--- src/rtl/tlc5941_receiver.sv ---
// rtl/tlc5941_receiver.sv - cycle-accurate TLC5941 16-channel LED driver receiver
// Shifts GS/DC serial data on sclk, latches on xlat and drives per-channel PWM enables from gsclk/blank.
module tlc5941_receiver #(
  parameter int CHANNELS = 16,
  parameter int GS_BITS  = 12,
  parameter int DC_BITS  = 6
) (
  input  logic                         clock,
  input  logic                         reset,
  input  logic                         sclk,
  input  logic                         sin,
  input  logic                         mode,
  input  logic                         xlat,
  input  logic                         blank,
  input  logic                         gsclk,
  output logic                         sout,
  output logic [CHANNELS-1:0]          out_on,
  output logic [CHANNELS*GS_BITS-1:0]  gs_data,
  output logic [CHANNELS*DC_BITS-1:0]  dc_data,
  output logic                         gs_latched,
  output logic                         dc_latched,
  output logic [9:0]                   bit_count
);

  localparam int GS_W  = CHANNELS * GS_BITS;
  localparam int DC_W  = CHANNELS * DC_BITS;
  localparam int CNT_W = GS_BITS + 1;
  // One past the largest grayscale value; the counter parks here until the next blank.
  localparam logic [CNT_W-1:0] CNT_MAX = CNT_W'(1 << GS_BITS);

  logic             sclk_q, xlat_q, gsclk_q;
  logic [GS_W-1:0]  gs_sr;
  logic [DC_W-1:0]  dc_sr;
  logic [CNT_W-1:0] gs_cnt;
  logic             sclk_edge, xlat_edge, gsclk_edge;

  assign sclk_edge  = sclk  & ~sclk_q;
  assign xlat_edge  = xlat  & ~xlat_q;
  assign gsclk_edge = gsclk & ~gsclk_q;

  assign sout = mode ? dc_sr[DC_W-1] : gs_sr[GS_W-1];

  always_ff @(posedge clock) begin
    if (reset) begin
      sclk_q     <= 1'b0;
      xlat_q     <= 1'b0;
      gsclk_q    <= 1'b0;
      gs_sr      <= '0;
      dc_sr      <= '0;
      gs_data    <= '0;
      dc_data    <= '0;
      gs_latched <= 1'b0;
      dc_latched <= 1'b0;
      bit_count  <= '0;
      gs_cnt     <= '0;
      out_on     <= '0;
    end else begin
      sclk_q  <= sclk;
      xlat_q  <= xlat;
      gsclk_q <= gsclk;

      if (sclk_edge) begin
        if (mode) dc_sr <= {dc_sr[DC_W-2:0], sin};
        else      gs_sr <= {gs_sr[GS_W-2:0], sin};
      end

      // Latch reads the pre-shift register; xlat also wins over a coincident sclk for bit_count.
      if (xlat_edge) begin
        bit_count <= '0;
        if (mode) dc_data <= dc_sr;
        else      gs_data <= gs_sr;
      end else if (sclk_edge && bit_count != 10'h3FF) begin
        bit_count <= bit_count + 10'd1;
      end

      gs_latched <= xlat_edge & ~mode;
      dc_latched <= xlat_edge & mode;

      if (blank)                               gs_cnt <= '0;
      else if (gsclk_edge && gs_cnt != CNT_MAX) gs_cnt <= gs_cnt + CNT_W'(1);

      for (int n = 0; n < CHANNELS; n++)
        out_on[n] <= ~blank & (gs_cnt < {1'b0, gs_data[n*GS_BITS +: GS_BITS]});
    end
  end

endmodule
--- config.mk ---
export PLATFORM = ihp-sg13g2
export DESIGN_NAME = tlc5941_receiver
export DESIGN_NICKNAME = d
export VERILOG_FILES = /design/src/rtl/tlc5941_receiver.sv
export SDC_FILE = /design/constraint.sdc
export NUM_CORES = 1
export LEC_CHECK = 0
export BUFFER_PORTS_ARGS = -buffer_cell sg13g2_buf_2
export CAP_MARGIN = 25
export CORE_ASPECT_RATIO = 0.5
export CORE_MARGIN = 25
export CORE_UTILIZATION = 45
export DETAILED_ROUTE_END_ITERATION = 7
export GPL_TIMING_DRIVEN = 0
export PLACE_DENSITY = 0.67
export SLEW_MARGIN = 10
export SYNTH_ARGS = -nofsm -noshare
export SYNTH_HDL_FRONTEND = slang
export SYNTH_SLANG_ARGS = --single-unit
--- constraint.sdc ---
create_clock -name clock -period 1.3 [get_ports clock]
set_input_delay 0.26 -clock clock [delete_from_list [all_inputs] [get_ports clock]]
set_output_delay 0.26 -clock clock [all_outputs]
set_load 0.02 [all_outputs]
--- ihp-sg13g2_excerpts/config.mk ---
# Excerpt of ihp-sg13g2/config.mk
# The design's config.mk overrides what is set with ?=.
export DONT_USE_CELLS += \
sg13g2_lgcp_1 \
sg13g2_sighold \
sg13g2_slgcp_1 \
sg13g2_dfrbp_2
export IO_PLACER_V ?= Metal2
export IO_PLACER_H ?= Metal3
export CORE_MARGIN ?= 17.5
export PLACE_DENSITY ?= 0.65
export MIN_ROUTING_LAYER    ?= Metal2
export MAX_ROUTING_LAYER    ?= Metal5
--- ihp-sg13g2_excerpts/tech.lef ---
# Excerpt of ihp-sg13g2/lef/sg13g2_tech.lef
LAYER Metal2
  TYPE ROUTING ;
  DIRECTION VERTICAL ;
  PITCH 0.48 ;
  WIDTH 0.20 ;
END Metal2
LAYER Metal3
  TYPE ROUTING ;
  DIRECTION HORIZONTAL ;
  PITCH 0.42 ;
  WIDTH 0.20 ;
END Metal3
LAYER Metal4
  TYPE ROUTING ;
  DIRECTION VERTICAL ;
  PITCH 0.48 ;
  WIDTH 0.20 ;
END Metal4
LAYER Metal5
  TYPE ROUTING ;
  DIRECTION HORIZONTAL ;
  PITCH 0.42 ;
  WIDTH 0.20 ;
END Metal5
# Excerpt of ihp-sg13g2/lef/sg13g2_stdcell.lef
SITE CoreSite
  CLASS CORE ;
  SIZE 0.48 BY 3.78 ;
END CoreSite
--- ihp-sg13g2_excerpts/setRC.tcl ---
# Excerpt of ihp-sg13g2/setRC.tcl
# kohm/um and pF/um, for estimates until the routed wires are extracted.
set_layer_rc -layer Metal2 -resistance 2.53519E-03 -capacitance 1.69121E-04
set_layer_rc -layer Metal3 -resistance 1.54329E-03 -capacitance 1.82832E-04
set_layer_rc -layer Metal4 -resistance 6.31424E-04 -capacitance 1.66454E-04
set_layer_rc -layer Metal5 -resistance 6.84051E-04 -capacitance 8.57431E-05
set_wire_rc -signal -resistance 2.07259E-03 -capacitance 1.73072E-04
set_wire_rc -clock -resistance 2.48603E-03 -capacitance 1.44812E-04
--- ihp-sg13g2_excerpts/cells.lib ---
/* Excerpt of the cell library that the flow read, with its values unchanged. Cells: for some kinds
   of gate, the type with the most total area after synthesis of run 1. Some cells of the worst
   setup path after synthesis of run 1 are included. Delay tables are given for some arcs of that
   path, cut to the rows and columns near its slews and loads. Where several tables fit an arc's
   edges, the slowest sets its delay; tables that set no delay on this path are left out. Other
   cells, attributes and tables are omitted. */
/* ihp-sg13g2/lib/sg13g2_stdcell_typ_1p20V_25C.lib */
library (sg13g2_stdcell_typ_1p20V_25C) {
  delay_model : table_lookup;
  capacitive_load_unit (1,pf);
  leakage_power_unit : "1pW";
  time_unit : "1ns";
  voltage_unit : "1V";
  nom_temperature : 25;
  nom_voltage : 1.2;
  operating_conditions (sg13g2_stdcell_typ_1p20V_25C) {
    process : 1;
    temperature : 25;
    voltage : 1.2;
  }
  lu_table_template (TIMING_DELAY_7x7ds1) {
    variable_1 : input_net_transition;
    variable_2 : total_output_net_capacitance;
  }
  cell (sg13g2_a21oi_1) {
    area : 9.072;
    cell_leakage_power : 114.477;
    pin (Y) {
      direction : "output";
      function : "!((A1*A2)+B1)";
      max_capacitance : 0.3;
    }
    pin (A1) {
      direction : "input";
      capacitance : 0.00301392;
    }
    pin (A2) {
      direction : "input";
      capacitance : 0.00304949;
    }
    pin (B1) {
      direction : "input";
      capacitance : 0.00287829;
    }
  }
  cell (sg13g2_and2_1) {
    area : 9.072;
    pin (X) {
      direction : "output";
      function : "(A*B)";
      max_capacitance : 0.3;
      timing () {
        related_pin : "B";
        timing_sense : positive_unate;
        timing_type : combinational;
        cell_rise (TIMING_DELAY_7x7ds1) {
          index_1 ("0.0966, 0.174, 0.3294");
          index_2 ("0.001, 0.0234");
          values ( \
            "0.101782, 0.171414", \
            "0.12286, 0.19369", \
            "0.153264, 0.226618" \
          );
        }
      }
    }
    pin (A) {
      direction : "input";
      capacitance : 0.00254256;
    }
    pin (B) {
      direction : "input";
      capacitance : 0.00253612;
    }
  }
  cell (sg13g2_buf_8) {
    area : 23.5872;
    pin (X) {
      direction : "output";
      function : "A";
      max_capacitance : 2.4;
      timing () {
        related_pin : "A";
        timing_sense : positive_unate;
        timing_type : combinational;
        cell_rise (TIMING_DELAY_7x7ds1) {
          index_1 ("0.0186, 0.0966, 0.174");
          index_2 ("0.001, 0.1872");
          values ( \
            "0.0558704, 0.128711", \
            "0.0936785, 0.167695", \
            "0.118276, 0.194256" \
          );
        }
      }
    }
    pin (A) {
      direction : "input";
      capacitance : 0.00856578;
    }
  }
  cell (sg13g2_dfrbpq_1) {
    area : 48.9888;
    cell_leakage_power : 510.516;
    pin (Q) {
      direction : "output";
      function : "IQ";
      max_capacitance : 0.3;
    }
    pin (CLK) {
      direction : "input";
      capacitance : 0.00276968;
    }
    pin (D) {
      direction : "input";
      capacitance : 0.00141962;
    }
    pin (RESET_B) {
      direction : "input";
      capacitance : 0.00508666;
    }
    ff (IQ,IQN) {
      clear : "RESET_B'";
      clocked_on : "CLK";
      next_state : "D";
    }
  }
  cell (sg13g2_nand2_1) {
    area : 7.2576;
    cell_leakage_power : 81.2456;
    pin (Y) {
      direction : "output";
      function : "!(A*B)";
      max_capacitance : 0.3;
    }
    pin (A) {
      direction : "input";
      capacitance : 0.00288593;
    }
    pin (B) {
      direction : "input";
      capacitance : 0.00297812;
    }
  }
  cell (sg13g2_nand3_1) {
    area : 9.072;
    pin (Y) {
      direction : "output";
      function : "!(A*B*C)";
      max_capacitance : 0.3;
      timing () {
        related_pin : "C";
        timing_sense : negative_unate;
        timing_type : combinational;
        cell_fall (TIMING_DELAY_7x7ds1) {
          index_1 ("0.0186, 0.0966");
          index_2 ("0.001, 0.0234, 0.039");
          values ( \
            "0.0571511, 0.192513, 0.285443", \
            "0.0828929, 0.223763, 0.317191" \
          );
        }
      }
    }
    pin (A) {
      direction : "input";
      capacitance : 0.00287977;
    }
    pin (B) {
      direction : "input";
      capacitance : 0.00300949;
    }
    pin (C) {
      direction : "input";
      capacitance : 0.00297917;
    }
  }
  cell (sg13g2_nor2_2) {
    area : 10.8864;
    pin (Y) {
      direction : "output";
      function : "!(A+B)";
      max_capacitance : 0.3;
      timing () {
        related_pin : "B";
        timing_sense : negative_unate;
        timing_type : combinational;
        cell_rise (TIMING_DELAY_7x7ds1) {
          index_1 ("0.0186, 0.0966, 0.174");
          index_2 ("0.001, 0.0234, 0.039");
          values ( \
            "0.0310609, 0.0993172, 0.144975", \
            "0.0515849, 0.133242, 0.179925", \
            "0.062146, 0.161613, 0.212425" \
          );
        }
      }
    }
    pin (A) {
      direction : "input";
      capacitance : 0.00580332;
    }
    pin (B) {
      direction : "input";
      capacitance : 0.00560432;
    }
  }
  cell (sg13g2_nor4_2) {
    area : 21.7728;
    pin (Y) {
      direction : "output";
      function : "!(A+B+C+D)";
      max_capacitance : 0.6;
      timing () {
        related_pin : "D";
        timing_sense : negative_unate;
        timing_type : combinational;
        cell_rise (TIMING_DELAY_7x7ds1) {
          index_1 ("0.0966, 0.174, 0.3294");
          index_2 ("0.001, 0.0468");
          values ( \
            "0.0865372, 0.365531", \
            "0.10441, 0.392836", \
            "0.129409, 0.45039" \
          );
        }
      }
    }
    pin (A) {
      direction : "input";
      capacitance : 0.00575888;
    }
    pin (B) {
      direction : "input";
      capacitance : 0.00571716;
    }
    pin (C) {
      direction : "input";
      capacitance : 0.00567206;
    }
    pin (D) {
      direction : "input";
      capacitance : 0.00553397;
    }
  }
  cell (sg13g2_xnor2_1) {
    area : 14.5152;
    pin (Y) {
      direction : "output";
      function : "!(A^B)";
      max_capacitance : 0.3;
      timing () {
        related_pin : "B";
        timing_sense : positive_unate;
        timing_type : combinational;
        when : "A";
        cell_fall (TIMING_DELAY_7x7ds1) {
          index_1 ("0.0186, 0.0966, 0.174");
          index_2 ("0.001, 0.0234, 0.039");
          values ( \
            "0.0719399, 0.16319, 0.226812", \
            "0.103958, 0.197621, 0.261463", \
            "0.124748, 0.219568, 0.283388" \
          );
        }
      }
    }
    pin (A) {
      direction : "input";
      capacitance : 0.00562179;
    }
    pin (B) {
      direction : "input";
      capacitance : 0.00508831;
    }
  }
}
# Use of the excerpt's cells after synthesis of run 1
[synth_cell_usage]
columns = ["cell_type", "n", "area_um2"]
rows = [
  ["dfrbpq_1", 620, 30373.1],
  ["nand2_1", 1230, 8926.8],
  ["a21oi_1", 642, 5824.2],
  ["nand3_1", 40, 362.9],
  ["xnor2_1", 16, 232.2],
  ["buf_8", 5, 117.9],
  ["and2_1", 5, 45.4],
  ["nor4_2", 1, 21.8],
  ["nor2_2", 1, 10.9],
  ["other types (25)", 752, 6774.8],
  ["total", 3312, 52690.0],
]

# Cell delays on the worst setup path before layout of run 1
# No wires, ideal clock.
[synth_launch]
path_kind = "input to register"
port_arrival_ns = 0.2600
[synth_arcs]
columns = ["cell_type", "pins", "edge_in_out", "input_transition_ns", "load_cap_pF", "cell_delay_ns"]
rows = [
  ["nor2b_2", "B_N->Y", "rise->rise", 0.0000, 0.0087, 0.0923],
  ["buf_8", "A->X", "rise->rise", 0.0550, 0.0148, 0.0790],
  ["nand3_1", "C->Y", "rise->fall", 0.0227, 0.0104, 0.1155],
  ["nor4_2", "D->Y", "fall->rise", 0.1097, 0.0108, 0.1497],
  ["and2_1", "B->X", "rise->rise", 0.1594, 0.0087, 0.1432],
  ["buf_8", "A->X", "rise->rise", 0.0512, 0.0113, 0.0758],
  ["nand4_1", "D->Y", "rise->fall", 0.0209, 0.0051, 0.1160],
  ["xnor2_1", "B->Y", "fall->fall", 0.0959, 0.0055, 0.1223],
  ["nor2_2", "B->Y", "fall->rise", 0.0548, 0.0014, 0.0420],
]
[synth_path_end]
arrival_ns = 1.1957
t_required_ns = 1.1797
path_slack_ns = -0.0160

==> summary.txt, run 1 <==
status -> finished with violations
failing checks -> max-fanout violations, negative setup slack
via count -> 27.0k
Netlist cell types -> 34
Final Net Count -> 4657
Setup Skew -> 0.00880 ns
buffers and inverters on the worst path -> 7
Metal4 WL -> 8090 µm
TAP cells -> 0
clock-pin slew on the worst setup and hold paths -> 0.02 ns
unrepaired setup endpoints after global routing -> yes
max-fanout violation count -> 1
fin crit share -> 107%
Metal4 global-route usage -> 0.588%
hold slack -> 0.0934 ns
Leak -> 3260 nW
Core ar. -> 115000 µm²
fraction of layout cells with a size suffix above 1 -> 16.3%
Clk Latency, worst-skew pair -> 0.33 ns
crit-path most repeated cell -> buf_2
crit path kind -> input port to flop
H-tree depth -> 4
CP top delay family -> buffers and inverters
CTS Buf Count -> 95
post-route ant nets -> 0
Power, Total -> 44.0 mW
vias in the first global route -> 26.1k
synthesized instance count -> 3312
Initial Utilization -> 45.8%
crit-path max cell delay -> 0.14 ns
Critical Path RT -> 1.44 ns
Final setup violation count -> 6
GR Util Metal2 -> 28.0%
Yosys reg bits -> 620
PwrDens -> 632 nW/µm²
Detail Placement HPWL -> 111000 µm
Remaining DRCs -> 0
top-level I/O count -> 325
clk sinks -> 620
number of synthesis warnings -> 1
crit-path cells -> buf_2 -> or2_1 -> buf_2 -> nor2_1 -> buf_2 -> buf_2 -> buf_8 -> buf_2 -> buf_8 -> o21ai_1 -> o21ai_1
synth-to-layout area growth -> 32.1%
GR Util All Layers -> 11.4%
first-pass GRT wire length -> 205000 µm
Final GP Congestion -> 0.518
Finished Core Util -> 60.5%
die area -> 156000 µm²
min Tclk post-route -> 1.39 ns
Vias/cell -> 5.80
Antenna Diode Count -> 0
detailed-route wire length per cell -> 30.8 µm
PortBufs -> 322
Setup crit end kind -> flop
register area share after synthesis -> 57.6%
Hold Vio Cnt, Final -> 0
peak supply drop -> 44.4 mV
WL final -> 143000 µm
routed wl Metal3 -> 60300 µm
number of max-cap violations -> 0
mean post-synth cell area -> 15.9 µm²
worst-margin pin slew -> 0.332 ns
Post-Syn Area -> 52700 µm²
Pre-antenna DRT Iters -> 5
worst-path maximum fanout -> 8
row count -> 63
critical path's slowest cell -> buf_2
Arr. time, crit path -> 1.53 ns
largest net degree at the start of global routing -> 17
critical path launch point type -> input port
antenna violations before repair -> 0
grt peak-use layer -> Metal2
GRT overflow -> 0
Final WS setup -> -0.0901 ns
WL Metal2 -> 73300 µm
clk root buf -> buf_16
deepest clock path buffer count -> 3
CTS tree -> done
Chip Width -> 534 µm
FMAX -> 719 MHz
Iteration-0 DRC Markers -> 2053
GR Util Metal3 -> 17.7%
Die Ht -> 292 µm
fin. max-slew vios -> 0
HP Class -> input port to flop
worst rel slew slack -> 86.8%
==> timing repair <==
action | in CTS | in global routing
resized for setup | 338 | 170
setup endpoints to repair | 476 | 439
hold endpoints to repair | 0 | 0
pin swaps | 39 | 53
hold buffers | 0 | 0
setup buffers | 48 | 35
==> flip-flops by register name (all words and copies together) (netlist names) <==
register / flops
sclk_q: 1
out_on: 16
bit_count: 10
gs_data: 192
dc_data: 96
gs_cnt: 13
gsclk_q: 1
dc_sr: 96
gs_latched: 1
gs_sr: 192
xlat_q: 1
dc_latched: 1
==> metrics by stage <==
| step | cells | setup slack, ns | TNS (ns) | cell area, µm² |
|---|---|---|---|---|
| floorplan | 3931 | -0.0160 | -0.0160 | 57200 |
| global placement | 4253 | -0.425 | -121.42 | 60100 |
| detailed placement | 4492 | -1.04 | -297.10 | 61800 |
| CTS | 4627 | -0.0365 | -0.0731 | 68300 |
| global route | 4650 | -0.113 | -1.22 | 69600 |
| finish | 4650 | -0.0901 | -0.318 | 69600 |
==> final timing paths <==
kind | startpoint | end | slack (ns) | cells after the start
worst min-delay path | xlat | xlat_q | 0.09 | 2
worst max-delay path | reset | out_on[15] | -0.09 | 11
worst max register to register | gs_cnt[1] | out_on[10] | -0.06 | 9
worst min register to register | dc_data[32] | dc_data[32] | 0.29 | 2
==> cell usage in the layout, fill, tap and decap left out, types with 53 or more instances in the layout <==
| cell type | n |
|---|---|
| nand2_1 | 1218 |
| a21oi_1 | 632 |
| tiehi | 620 |
| dfrbpq_1 | 611 |
| buf_2 | 440 |
| buf_1 | 296 |
| buf_16 | 128 |
| buf_8 | 74 |
| nor2_1 | 72 |
| nand2b_1 | 65 |
| o21ai_1 | 60 |
| a22oi_1 | 53 |
==> kinds of logic after synthesis <==
group                  after synthesis  share of synthesized area (%)
XOR/XNOR                            24                          0.661
flip-flops                         620                           57.6
AO/OA/AOI/OAI                      790                           14.1
multiplexers                         1                         0.0344
other                                1                         0.0138
AND/OR/NAND/NOR                   1556                           22.6
buffers and inverters              320                           4.92
==> per-layer routing <==
| metal | vias to the layer above | part of all wire [%] |
|---|---|---|
| Metal1 | 13500 | - |
| Metal4 | 85 | 5.7 |
| Metal3 | 1057 | 42 |
| Metal5 | - | 1.0 |
| Metal2 | 12400 | 51 |
==> worst register-to-register path, stage by stage (launching register included) <==
cell and delay, ns:
dfrbpq_2 0.20, buf_16 0.09, buf_2 0.10, nand2b_1 0.05, nand3_1 0.09, a221oi_1 0.20, nor3_2 0.10, o21ai_1 0.12
nand4_1 0.14, a21oi_2 0.13
==> Yosys cell counts <==
| master | count | area share, % |
|---|---|---|
| nor3_1 | 23 | 0.40 |
| nor4_1 | 5 | 0.10 |
| o21ai_1 | 60 | 1.0 |
| nor2b_1 | 38 | 0.65 |
| a21oi_1 | 642 | 11 |
| tiehi | 1 | 0.014 |
| nand2b_1 | 73 | 1.3 |
| a22oi_1 | 53 | 1.1 |
| and4_1 | 2 | 0.055 |
| nor2_2 | 1 | 0.021 |
| buf_2 | 80 | 1.4 |
| a21o_1 | 2 | 0.048 |
| nor4_2 | 1 | 0.041 |
| nand3b_1 | 23 | 0.55 |
| buf_4 | 13 | 0.36 |
| nand2_1 | 1230 | 17 |
| xor2_1 | 8 | 0.22 |
| nand4_1 | 19 | 0.39 |
| or2_1 | 15 | 0.26 |
| inv_1 | 50 | 0.52 |
| nor2b_2 | 1 | 0.024 |
| a221oi_1 | 33 | 0.91 |
| xnor2_1 | 16 | 0.44 |
| and2_1 | 5 | 0.086 |
| and2_2 | 1 | 0.021 |
| nor2_1 | 78 | 1.1 |
| inv_2 | 5 | 0.069 |
| nand3_1 | 40 | 0.69 |
| buf_1 | 166 | 2.3 |
| and3_1 | 1 | 0.024 |
| dfrbpq_1 | 620 | 58 |
| buf_16 | 1 | 0.086 |
| mux2_1 | 1 | 0.034 |
| buf_8 | 5 | 0.22 |
==> final cells by class <==
type,count,area (µm²)
flip-flops and latches,620,30400
inverters,55,421
clock inverters,1,10.9
clock buffers,97,4400
plain buffers,250,2760
fillers,5958,45500
repair buffers,636,7190
tie cells,620,4500
multi-input cells,2371,20000
==> power by group <==
| part | switching, mW | internal, mW |
|---|---|---|
| clock network | 5.85 | 10.8 |
| registers | 0.00517 | 25.9 |
| logic | 1.00 | 0.424 |
| total | 6.86 | 37.1 |
Power figures use the tool's default switching activity.
==> run 2, diff against run 1 <==
--- a/config.mk
+++ b/config.mk
@@ -13,7 +13,9 @@
 export DETAILED_ROUTE_END_ITERATION = 7
 export GPL_TIMING_DRIVEN = 0
 export PLACE_DENSITY = 0.67
+export SKIP_CTS_REPAIR_TIMING = 1
 export SLEW_MARGIN = 10
 export SYNTH_ARGS = -nofsm -noshare
 export SYNTH_HDL_FRONTEND = slang
 export SYNTH_SLANG_ARGS = --single-unit
+export TNS_END_PERCENT = 20
==> summary.txt, run 2 (synthesized netlist as in run 1, its figures left out) <==
FMAX -> 698 MHz
Final GP Congestion -> 0.518
unrepaired setup endpoints after global routing -> yes
GR Util All Layers -> 11.3%
Chip Width -> 534 µm
WL final -> 143000 µm
fraction of layout cells with a size suffix above 1 -> 18.3%
CTS Buf Count -> 95
Leak -> 3240 nW
crit-path most repeated cell -> buf_4
reg2reg path depth -> 9
Cell Area, Placed -> 61800 µm²
clock-pin slew on the worst setup and hold paths -> 0.03 ns
Detail Placement HPWL -> 111000 µm
Final Net Count -> 4646
Setup crit end kind -> flop
sequential power share -> 58.6%
antenna violations before repair -> 1
GRT overflow -> 0
top-level I/O count -> 325
Remaining DRCs -> 0
critical path's slowest cell -> dfrbpq_1
detailed-route wire length per cell -> 30.8 µm
worst-path maximum fanout -> 8
sw power -> 6.91 mW
Initial Utilization -> 45.8%
Critical Path RT -> 1.49 ns
crit-path cells -> buf_4 -> buf_8 -> buf_1 -> buf_4 -> nor2b_1 -> nor3_2 -> o21ai_1 -> nand4_1 -> a21oi_2
via count -> 26.9k
clk root buf -> buf_16
Clk Latency, worst-skew pair -> 0.34 ns
filler instances -> 5876
Vias/cell -> 5.79
sw frac -> 15.7%
final instance area -> 70500 µm²
deepest clock path buffer count -> 3
peak supply drop -> 19.6 mV
HP Class -> input port to flop
Hold Crit Depth -> 2
Clk network pwr share -> 37.9%
crit-path max cell delay -> 0.17 ns
Regs by FF count -> gs_data: 192 flops, gs_sr: 192 flops
PortBufs -> 322
vias in the first global route -> 25.8k
number of max-cap violations -> 0
Setup Skew -> 0.00865 ns
post-route ant nets -> 0
Core ar. -> 115000 µm²
commonest non-fill, non-tap cell in the layout -> nand2_1
max-fanout violation count -> 1
Register Area -> 30400 µm²
Iteration-0 DRC Markers -> 1958
Antenna Diode Count -> 0
largest net degree at the start of global routing -> 17
Arr. time, crit path -> 1.62 ns
min Tclk post-route -> 1.43 ns
row count -> 63
Gate power share -> 3.5%
Die Ht -> 292 µm
Final setup violation count -> 54
first-pass GRT wire length -> 202000 µm
die area -> 156000 µm²
failing checks -> max-fanout violations, negative setup slack
PwrDens -> 626 nW/µm²
crit path kind -> flop to flop
Final WS setup -> -0.133 ns
critical path launch point type -> flop
CTS tree -> done
fin crit share -> 110%
TAP cells -> 0
H-tree depth -> 4
synth-to-layout area growth -> 33.7%
status -> finished with violations
fin. max-slew vios -> 0
Power, Total -> 44.1 mW
most frequent cells in the layout -> nand2_1 (1166), tiehi (620), dfrbpq_1 (614)
Hold Vio Cnt, Final -> 0
Int Pwr -> 37.2 mW
area of the multi-input gates -> 20400 µm²
worst rel slew slack -> 87.2%
worst-margin pin slew -> 0.321 ns
clk sinks -> 620
Pre-antenna DRT Iters -> 5
run 2: path summary, 6_finish.rpt:
check | from | endpoint | slack [ns]
worst max-delay path | gs_cnt[3] | out_on[10] | -0.13
worst min-delay path | xlat | xlat_q | 0.09
worst max register to register | gs_cnt[3] | out_on[10] | -0.13
worst min register to register | dc_data[32] | dc_data[32] | 0.29
run 2: cell type report:
class,count,area share [%]
flip-flops and latches,620,43.1
clock inverters,1,0.0155
tie cells,620,6.39
inverters,55,0.559
multi-input cells,2371,28.9
clock buffers,97,6.25
plain buffers,255,4.28
repair buffers,620,10.4
run 2: power groups by stage:
stage,Sequential [mW],Clock (mW),Combinational (mW)
2_1_floorplan,26.1,0,0.680
3_3_place_gp,26.1,0,0.989
3_5_place_dp,26.1,0,1.16
4_1_cts,25.9,16.8,1.17
5_1_grt,25.9,17.5,1.68
6_report,25.9,16.7,1.54
run 2: metrics by stage:
step / setup WS [ns] / TNS (ns) / hold slack, ns / utilization, % / instances
CTS: -1.03 / -161.14 / 0.0160 / 57.6 / 4590
finish: -0.133 / -1.52 / 0.0926 / 61.2 / 4639
detailed placement: -1.04 / -297.10 / 0.289 / 53.7 / 4492
floorplan: -0.0160 / -0.0160 / 0.283 / - / 3931
global route: -0.145 / -6.47 / 0.00565 / 61.2 / 4639
global placement: -0.425 / -121.42 / 0.287 / 52.2 / 4253
run 2: metal layers:
| metal | global-route usage (%) | wire, µm | up-vias |
|---|---|---|---|
| Metal3 | 17.8 | 60600 | 1020 |
| Metal4 | 0.451 | 7490 | 79 |
| Metal1 | - | - | 13500 |
| Metal2 | 27.5 | 73500 | 12300 |
| Metal5 | 0.341 | 1350 | - |
run 2: critical path: cells and delay by family, from the launching register on:
kind | cells | cell delay, ns
compound gates | 2 | 0.25
flops | 1 | 0.17
simple gates | 3 | 0.36
buf+inv | 4 | 0.50
==> run 3, diff against run 2 <==
--- a/config.mk
+++ b/config.mk
@@ -11,7 +11,6 @@
 export CORE_MARGIN = 25
 export CORE_UTILIZATION = 45
 export DETAILED_ROUTE_END_ITERATION = 7
-export GPL_TIMING_DRIVEN = 0
 export PLACE_DENSITY = 0.67
 export SKIP_CTS_REPAIR_TIMING = 1
 export SLEW_MARGIN = 10
==> summary.txt, run 3 (synthesized netlist as in run 1, its figures left out) <==
critical path launch point type -> flop
crit-path max cell delay -> 0.20 ns
Final WS setup -> -0.00840 ns
most frequent cells in the layout -> nand2_1 (1229), a21oi_1 (641), tiehi (620)
FMAX -> 764 MHz
GRT overflow -> 0
Die Ht -> 292 µm
GR Util All Layers -> 9.86%
peak supply drop -> 17.9 mV
top-level I/O count -> 325
worst r2r dst -> gs_cnt[10]
clk root buf -> buf_16
reg2reg start -> gs_cnt[1]
detailed-route wire length per cell -> 26.8 µm
Antenna Diode Count -> 0
max-fanout violation count -> 1
CP top delay family -> simple AND/OR/NAND/NOR gates
worst rel slew slack -> 88.4%
deepest clock path buffer count -> 3
Vias/cell -> 5.54
Final GP Congestion -> 0.516
Hold EP -> sclk_q
CP Launch Point -> gs_cnt[1]
fin crit share -> 101%
worst-path maximum fanout -> 3
crit-path cells -> buf_8 -> and2_2 -> nand3_1 -> nor4_2 -> and2_1 -> nand4_1 -> xnor2_1 -> nor2_2
TNS Setup -> -0.0136 ns
TAP cells -> 0
fraction of layout cells with a size suffix above 1 -> 14.7%
Remaining DRCs -> 0
WL final -> 122000 µm
buffers and inverters on the worst path -> 1
H-tree depth -> 4
min Tclk post-route -> 1.31 ns
Chip Width -> 534 µm
Setup Skew -> 0.0126 ns
via count -> 25.3k
Power, Total -> 43.8 mW
Detail Placement HPWL -> 97000 µm
CTS Buf Count -> 95
Clk Latency, worst-skew pair -> 0.33 ns
Final Net Count -> 4565
Iteration-0 DRC Markers -> 1468
largest net degree at the start of global routing -> 17
clock-pin slew on the worst setup and hold paths -> 0.02 ns
Regs by FF count -> gs_data: 192 flops, gs_sr: 192 flops
PortBufs -> 324
Hold Crit Depth -> 2
Setup crit end kind -> flop
PwrDens -> 647 nW/µm²
worst-margin pin slew -> 0.290 ns
Hold Vio Cnt, Final -> 0
fin. max-slew vios -> 0
number of max-cap violations -> 0
Critical Path RT -> 1.50 ns
crit path kind -> flop to flop
Pre-antenna DRT Iters -> 5
Leak -> 3350 nW
status -> finished with violations
Final setup violation count -> 2
critical path's slowest cell -> dfrbpq_2
vias in the first global route -> 25.1k
unrepaired setup endpoints after global routing -> yes
hold_sp -> sclk
final instance area -> 67700 µm²
Arr. time, crit path -> 1.51 ns
Core ar. -> 115000 µm²
reg2reg path depth -> 8
Initial Utilization -> 45.8%
CTS tree -> done
post-route ant nets -> 0
failing checks -> max-fanout violations, negative setup slack
Cell Area, Placed -> 63200 µm²
row count -> 63
die area -> 156000 µm²
clk sinks -> 620
synth-to-layout area growth -> 28.5%
r2r setup slk -> -0.008 ns
commonest non-fill, non-tap cell in the layout -> nand2_1
antenna violations before repair -> 0
first-pass GRT wire length -> 184000 µm
HP Class -> input port to flop
==> run 3: cell count changes in the layout (fill, tap and decap cells not counted), sizes merged <==
| cell | delta |
|---|---|
| buf | -81 |
==> run 3: cell type report <==
| cell class | count | area (µm²) |
|---|---|---|
| clock buffers | 97 | 4400 |
| clock inverters | 1 | 10.9 |
| inverters | 55 | 308 |
| flip-flops and latches | 620 | 30400 |
| fillers | 6078 | 47400 |
| multi-input cells | 2371 | 19700 |
| tie cells | 620 | 4500 |
| repair buffers | 794 | 8340 |
==> run 3: per-layer routing <==
| metal | wire length [µm] | track usage, % | vias to the layer above |
|---|---|---|---|
| Metal5 | 190 | 0 | - |
| Metal4 | 4050 | 0.232 | 15 |
| Metal3 | 51200 | 15.2 | 596 |
| Metal2 | 66800 | 25.0 | 11400 |
| Metal1 | - | - | 13300 |
==> run 3: stage by stage <==
stage	std cells	setup slack (ns)	hold WS [ns]	util (%)
2_1_floorplan	3931	-0.0160	0.283	-
3_3_place_gp	4454	-0.144	0.287	54.8
3_5_place_dp	4459	-0.671	0.290	54.9
4_1_cts	4557	-0.486	0.0286	58.7
5_1_grt	4558	-0.108	0.0319	58.8
6_report	4558	-0.00840	0.107	58.8
==> run 3: worst max-delay path by stage <==
stage,to,slack [ns],cells past startpoint
finish,gs_cnt[10],-0.008,8
floorplan,gs_cnt[10],-0.02,9
detailed placement,gs_data[156],-0.67,10
CTS,gs_data[156],-0.49,9
global placement,dc_data[36],-0.14,8
global route,gs_cnt[10],-0.11,8
==> run 3: where the power goes <==
group | switching, mW | internal [mW]
Sequential | 0.00758 | 25.9
Combinational | 0.874 | 0.441
Clock | 5.73 | 10.8
